<file path="src/rtl/jhash_arb.sv">
// jhash_arb: shares one jhash_core between two requesters.
// Grants the core to one requester at a time, packs its 32-bit words into
// triples for the core, sends the last 0..3 words with stream_done, captures
// the hash for the owner and then resets the core for the next job.
// Optional build macro JHASH_ARB_FIXED_PRIO_EN selects fixed priority
// (requester 0 always wins); when undefined, ties are resolved round-robin.

module jhash_arb #(
    parameter int LEN_W = 8
) (
    input  logic             clk,
    input  logic             rst_n,
    input  logic [1:0]       req,
    input  logic [LEN_W-1:0] len0,
    input  logic [LEN_W-1:0] len1,
    input  logic [31:0]      wdata0,
    input  logic [31:0]      wdata1,
    input  logic [1:0]       wvalid,
    output logic [1:0]       wack,
    output logic [31:0]      res_hash,
    output logic [1:0]       res_valid,
    output logic             busy,
    output logic             core_rst,
    output logic [31:0]      stream_data0,
    output logic [31:0]      stream_data1,
    output logic [31:0]      stream_data2,
    output logic             stream_valid,
    output logic             stream_done,
    output logic [1:0]       stream_left,
    input  logic             stream_ack,
    input  logic             hash_done,
    input  logic [31:0]      hash_out
);

    typedef enum logic [2:0] {
        S_IDLE,
        S_PRIME,
        S_FILL,
        S_SEND,
        S_LAST,
        S_CLR
    } state_t;

    state_t           state;
    logic             grant;
    logic [LEN_W-1:0] rem;
    logic [1:0]       fill;
    logic [2:0]       hold;
    logic [31:0]      slot0;
    logic [31:0]      slot1;
    logic [31:0]      slot2;

    logic             winner;
    logic [LEN_W-1:0] win_len;
    logic             own_wvalid;
    logic [31:0]      own_wdata;
    logic             accept;
    logic [1:0]       fill_nxt;
    logic [LEN_W-1:0] rem_nxt;

`ifdef JHASH_ARB_FIXED_PRIO_EN
    // Fixed priority: requester 0 wins whenever it is requesting.
    always_comb begin
        winner = ~req[0];
    end
`else
    logic last_grant;

    // Round-robin: on a tie the requester that was not granted last wins.
    always_comb begin
        winner = req[1];
        if (req == 2'b11) begin
            winner = ~last_grant;
        end
    end
`endif

    assign win_len    = winner ? len1 : len0;
    assign own_wvalid = grant ? wvalid[1] : wvalid[0];
    assign own_wdata  = grant ? wdata1 : wdata0;

    // A word is taken only while a slot is free and the job still owes words.
    assign accept   = (state == S_FILL) && own_wvalid && (fill != 2'd3) && (rem != '0);
    assign fill_nxt = accept ? fill + 2'd1 : fill;
    assign rem_nxt  = accept ? rem - LEN_W'(1) : rem;

    assign wack = {accept & grant, accept & ~grant};
    assign busy = (state != S_IDLE);

    // Decode the core-side stream signals from the current state and slots.
    always_comb begin
        stream_valid = 1'b0;
        stream_done  = 1'b0;
        stream_left  = 2'd0;
        stream_data0 = '0;
        stream_data1 = '0;
        stream_data2 = '0;
        case (state)
            S_PRIME: begin
                stream_valid = 1'b1;
            end
            S_SEND: begin
                stream_valid = 1'b1;
                stream_data0 = slot0;
                stream_data1 = slot1;
                stream_data2 = slot2;
            end
            S_LAST: begin
                if (hold == 3'd0) begin
                    stream_done = 1'b1;
                    stream_left = fill;
                    if (fill >= 2'd1) stream_data0 = slot0;
                    if (fill >= 2'd2) stream_data1 = slot1;
                    if (fill == 2'd3) stream_data2 = slot2;
                end
            end
            default: begin
            end
        endcase
    end

    // Job sequencing: grant, prime the core, pack triples, finish, reset core.
    always_ff @(posedge clk or negedge rst_n) begin
        if (!rst_n) begin
            state     <= S_IDLE;
            grant     <= 1'b0;
            rem       <= '0;
            fill      <= 2'd0;
            hold      <= 3'd0;
            slot0     <= '0;
            slot1     <= '0;
            slot2     <= '0;
            res_hash  <= '0;
            res_valid <= 2'b00;
            core_rst  <= 1'b1;
`ifdef JHASH_ARB_FIXED_PRIO_EN
`else
            last_grant <= 1'b1;
`endif
        end else begin
            res_valid <= 2'b00;
            core_rst  <= 1'b0;
            if (hold != 3'd0) begin
                hold <= hold - 3'd1;
            end
            case (state)
                S_IDLE: begin
                    if (req != 2'b00) begin
                        grant <= winner;
                        rem   <= win_len;
                        fill  <= 2'd0;
                        state <= S_PRIME;
`ifdef JHASH_ARB_FIXED_PRIO_EN
`else
                        last_grant <= winner;
`endif
                    end
                end
                S_PRIME: begin
                    state <= S_FILL;
                end
                S_FILL: begin
                    if (accept) begin
                        case (fill)
                            2'd0:    slot0 <= own_wdata;
                            2'd1:    slot1 <= own_wdata;
                            2'd2:    slot2 <= own_wdata;
                            default: begin
                            end
                        endcase
                    end
                    fill <= fill_nxt;
                    rem  <= rem_nxt;
                    if (rem_nxt == '0) begin
                        state <= S_LAST;
                    end else if (fill_nxt == 2'd3) begin
                        state <= S_SEND;
                    end
                end
                S_SEND: begin
                    if (stream_ack) begin
                        fill  <= 2'd0;
                        hold  <= 3'd6;
                        state <= S_FILL;
                    end
                end
                S_LAST: begin
                    if (hash_done) begin
                        res_hash  <= hash_out;
                        res_valid <= grant ? 2'b10 : 2'b01;
                        core_rst  <= 1'b1;
                        state     <= S_CLR;
                    end
                end
                S_CLR: begin
                    grant <= 1'b0;
                    state <= S_IDLE;
                end
                default: begin
                    state <= S_IDLE;
                end
            endcase
        end
    end

endmodule

</file>
<file path="config.mk">
export PLATFORM = asap7
export DESIGN_NAME = jhash_arb
export DESIGN_NICKNAME = d
export VERILOG_FILES = /design/src/rtl/jhash_arb.sv
export SDC_FILE = /design/constraint.sdc
export NUM_CORES = 1
export LEC_CHECK = 0
export BUFFER_PORTS_ARGS = -buffer_cell BUFx2_ASAP7_75t_R
export CORE_MARGIN = 3
export CORE_UTILIZATION = 49
export CORNER = WC
export DETAILED_ROUTE_END_ITERATION = 16
export PLACE_DENSITY = 0.81
export SLEW_MARGIN = 20
export SYNTH_ARGS = -nofsm -noshare
export SYNTH_HDL_FRONTEND = slang
export SYNTH_SLANG_ARGS = --single-unit
</file>
<file path="constraint.sdc">
# times in ps, capacitances in fF
create_clock -name clk -period 405 [get_ports clk]
set_input_delay 20.25 -clock clk [delete_from_list [all_inputs] [get_ports clk]]
set_output_delay 20.25 -clock clk [all_outputs]
set_load 1 [all_outputs]
</file>
==> summary.md <==
## STA
* -158 ps — worst setup slack after layout
* 0 — final hold violation count
* 1780 MHz — maximum frequency from static timing analysis
* -30,261 ps — setup TNS
* 563 ps — fin crit period
* 6.49 ps — smallest hold slack
* 8.57 ps — Post-Route Skew
* 139% — crit share post-route
* yes — setup repair after global routing missed its margin
* 246 — total of endpoints with negative setup slack in the final report
* 148 ps — Least-Margin Pin Slew
* 0 — Max Transition Viols Final
* 53.8% — headroom to the max-slew limit

## Routing
* 6.70 — detail-routed via count per cell
* 284 — iteration-0 DRC count of the detailed router
* 3 — number of iterations in the first detailed-routing pass
* 0 — total DRC errors in the routed layout
* 2.00 mm — DR WL M3
* 0 — Routed Antenna Nets
* 4.33 mm — detailed-route wire length
* 882 microns — total M4 wirelength after detailed routing
* 1.22 mm — routed length on M2
* 11,176 — DR vias
* 2.59 microns — Routed WL per cell

## Final layout
* 1,669 — final instance count without filler cells
* BUFx2 — most common cell after layout, fill and taps aside
* 0 — Diodes inserted
* 58.2% — area growth from synthesis to layout
* 56.5 sq um — register area
* 186 sq um — final non-filler cell area
* 901 — fillers
* 56.0 sq um — area occupied by multi-input gates
* 60.1% — share of layout cells above drive strength 1
* BUFx2 (475), DFFASRHQNx1 (149), TIEHIx1 (149) — commonest cells after routing, fill and taps aside
* 1,664 — Nets

## Place
* 148 sq um — placed cell area
* 257 — port bufs
* 2.64 mm — half-perimeter wire length after placement
* 0.534 — gp weighted congestion
* 1,337 — Placed Instances

## Global routing
* 5.90 mm — first-pass GRT wire length
* 61 — pin count of the biggest net entering global routing
* 10,018 — number of global-route vias before repair
* 10.3% — global-route usage over all layers
* 0 — global route overflow

## CTS
* 2 — maximum count of clock buffers along a single path
* done — TritonCTS clock tree
* 24 ps — clock-pin slew on the worst setup and hold paths
* BUFx4 — cell chosen for the clock root
* 125 ps — worst skew pair latency
* 17 — TritonCTS buffer count
* 4 — H-tree depth
* 149 — sinks on the clock net

## Yosys
* 0% — area share of xor/xnor cells in the synthesized design
* 34 — distinct cell type count after synthesis
* 802 — Post-Synthesis Cells
* 0% — synthesized-area fraction occupied by adder cells
* 117 sq um — post-synth design cell area
* simple AND/OR/NAND/NOR gates — dominant combinational cell family by area after synthesis
* 1 — count of synthesis-stage warnings from yosys
* 48.2% — sequential share of the synthesized area
* 26.0% — Simple-Gate Fraction of Synth Area
* 149 — number of synthesized register bits
* 0.146 sq um — mean area per synthesized cell
* 18.2% — compound-gate portion of the synthesized area

## Critical path
* 92 ps — slowest stage delay, CP
* output pin — sort of element at the end of the critical path
* buffers and inverters — dominant delay contributor by cell family on the critical path
* 6 — Max FO, Critical Path
* BUFx3 — cell with the most instances on the worst path
* DFFASRHQNx1 — cell with the largest stage delay on the worst path
* BUFx3 -> NAND2x2 -> OR4x1 -> BUFx3 -> OA21x2 -> AND2x6 -> BUFx4f -> NOR2x1 -> BUFx2 — cell-by-cell listing of the critical path
* reg2out — WS Path Type
* 385 ps — required time of the critical path
* 543 ps — Arr. time, crit path
* -151 ps — reg-to-reg slack, setup
* 4 — sum of buffers and inverters on the critical path
* flop — type of element launching the critical path

## Pwr
* 57.6% — combinational share of power
* 2250 nW — leakage power summed over all cells
* 30.1% — sequential group share of total power
* 0.00559 V — maximum vdd ir drop
* 0.000957 W — Psw
* 0.00253 W — Final Total Pwr
* 13,600 mW/mm^2 — Power per Cell Area
* 12.3% — clock network power share
* 37.8% — switching part of the total
* 0.00157 W — cell-internal power

## Floorplan
* 21.5 microns — die extent in y
* 258 — I/O pin count
* 56 — cell row count
* 234 sq um — total core area
* 50.2% — initial core utilization
* 21.5 microns — Chip Width
* 461 sq um — floorplan die area

## Status
* finished with violations — run status
* negative setup slack — violated checks

## Worst hold path
* in2reg — Min-Delay Path Class

## Run
* 0 — count of maximum capacitance violations

==> routing by layer <==
layer  global-route usage, %  vias up  share of wire, %
M6                         0        0                 0
M2                      19.9     5912                28
M4                      7.50      178                20
M5                      3.45        8               5.2
M7                         0        -                 0
M3                      19.9     1154                46
M1                         -     3924                 -
==> sequential cells by signal, summed over array words and instances (netlist names), 2 cells and up <==
name and count:
rem 8, res_hash 32, slot0 32, hold 3, res_valid 2, state 3, slot2 32, fill 2
slot1 32
==> worst reg2reg max path, delay by kind of cell (launching register included) <==
kind                   cells  stage delay, ps
DFF                        1              92
and+or+nand+nor            3             191
AOI/OAI and AO/OA          1              34
buffers and inverters      8             206
==> power groups by stage <==
stage	sequential (W)	clock, W	combinational, W
6_report	0.000763	0.000312	0.00146
5_1_grt	0.000772	0.000323	0.00152
4_1_cts	0.000754	0.000312	0.00135
3_5_place_dp	0.000749	0	0.00115
3_3_place_gp	0.000748	0	0.00113
2_1_floorplan	0.000739	0	0.000871
==> layout make-up <==
class | count | share of cell area (%)
clock buffers | 20 | 2.04
clock inverters | 12 | 0.856
inverters | 55 | 1.37
multi-input cells | 541 | 30.2
flip-flops and latches | 149 | 30.4
well taps | 112 | 1.76
tie cells | 149 | 3.51
repair buffers | 631 | 29.8
==> cell usage after synthesis, drive strengths merged <==
| cell | instances | share of area [%] |
|---|---|---|
| OA211 | 6 | 0.60 |
| AO32 | 1 | 0.099 |
| AOI22 | 1 | 0.12 |
| OA21 | 108 | 9.4 |
| INV | 55 | 2.1 |
| OR3 | 10 | 0.75 |
| OR2 | 4 | 0.30 |
| DFFASRHQN | 149 | 48 |
| NOR2 | 132 | 11 |
| OR5 | 2 | 0.20 |
| NOR3 | 1 | 0.25 |
| AOI21 | 5 | 0.50 |
| OAI21 | 6 | 0.60 |
| TIEHI | 1 | 0.037 |
| NAND2 | 104 | 7.8 |
| AND5 | 2 | 0.35 |
| AND3 | 8 | 0.60 |
| AO221 | 3 | 0.37 |
| AND4 | 5 | 0.45 |
| AOI221 | 1 | 0.17 |
| AOI211 | 3 | 0.45 |
| BUF | 57 | 5.5 |
| OR4 | 5 | 0.44 |
| AO21 | 79 | 5.9 |
| AND2 | 54 | 4.1 |
==> final timing paths <==
check                                          start                       to  cells after the start
worst max-delay path            state[0]$_DFFE_PN0P_         stream_data0[11]                      9
worst min-delay path                     hash_out[5]  res_hash[5]$_DFFE_PN0P_                      5
worst max register to register  state[0]$_DFFE_PN0P_    slot1[21]$_DFFE_PN0P_                     12
worst min register to register  slot0[6]$_DFFE_PN0P_     slot0[6]$_DFFE_PN0P_                      2
max in group asynchronous                      rst_n       core_rst$_DFF_PN1_                      6
min in group asynchronous                      rst_n       rem[6]$_DFFE_PN0P_                      6
==> what timing repair did <==
action,CTS,global route
setup buffers,24,16
pin swaps,7,7
hold buffers,239,2
setup endpoints to repair,204,250
cloned,11,11
hold endpoints to repair,239,2
==> stage by stage <==
stage               worst slack, ps  util, %
floorplan                     -36.5        -
global placement              -38.3     63.6
detailed placement            -42.4     63.6
CTS                            -151     76.9
global route                   -174     79.5
finish                         -158     79.5
==> cells by family after synthesis <==
group / Yosys count
buf+inv: 112
other cells: 1
flops: 149
compound gates: 213
simple gates: 327
No activity file was read; power rests on OpenSTA's default activity.
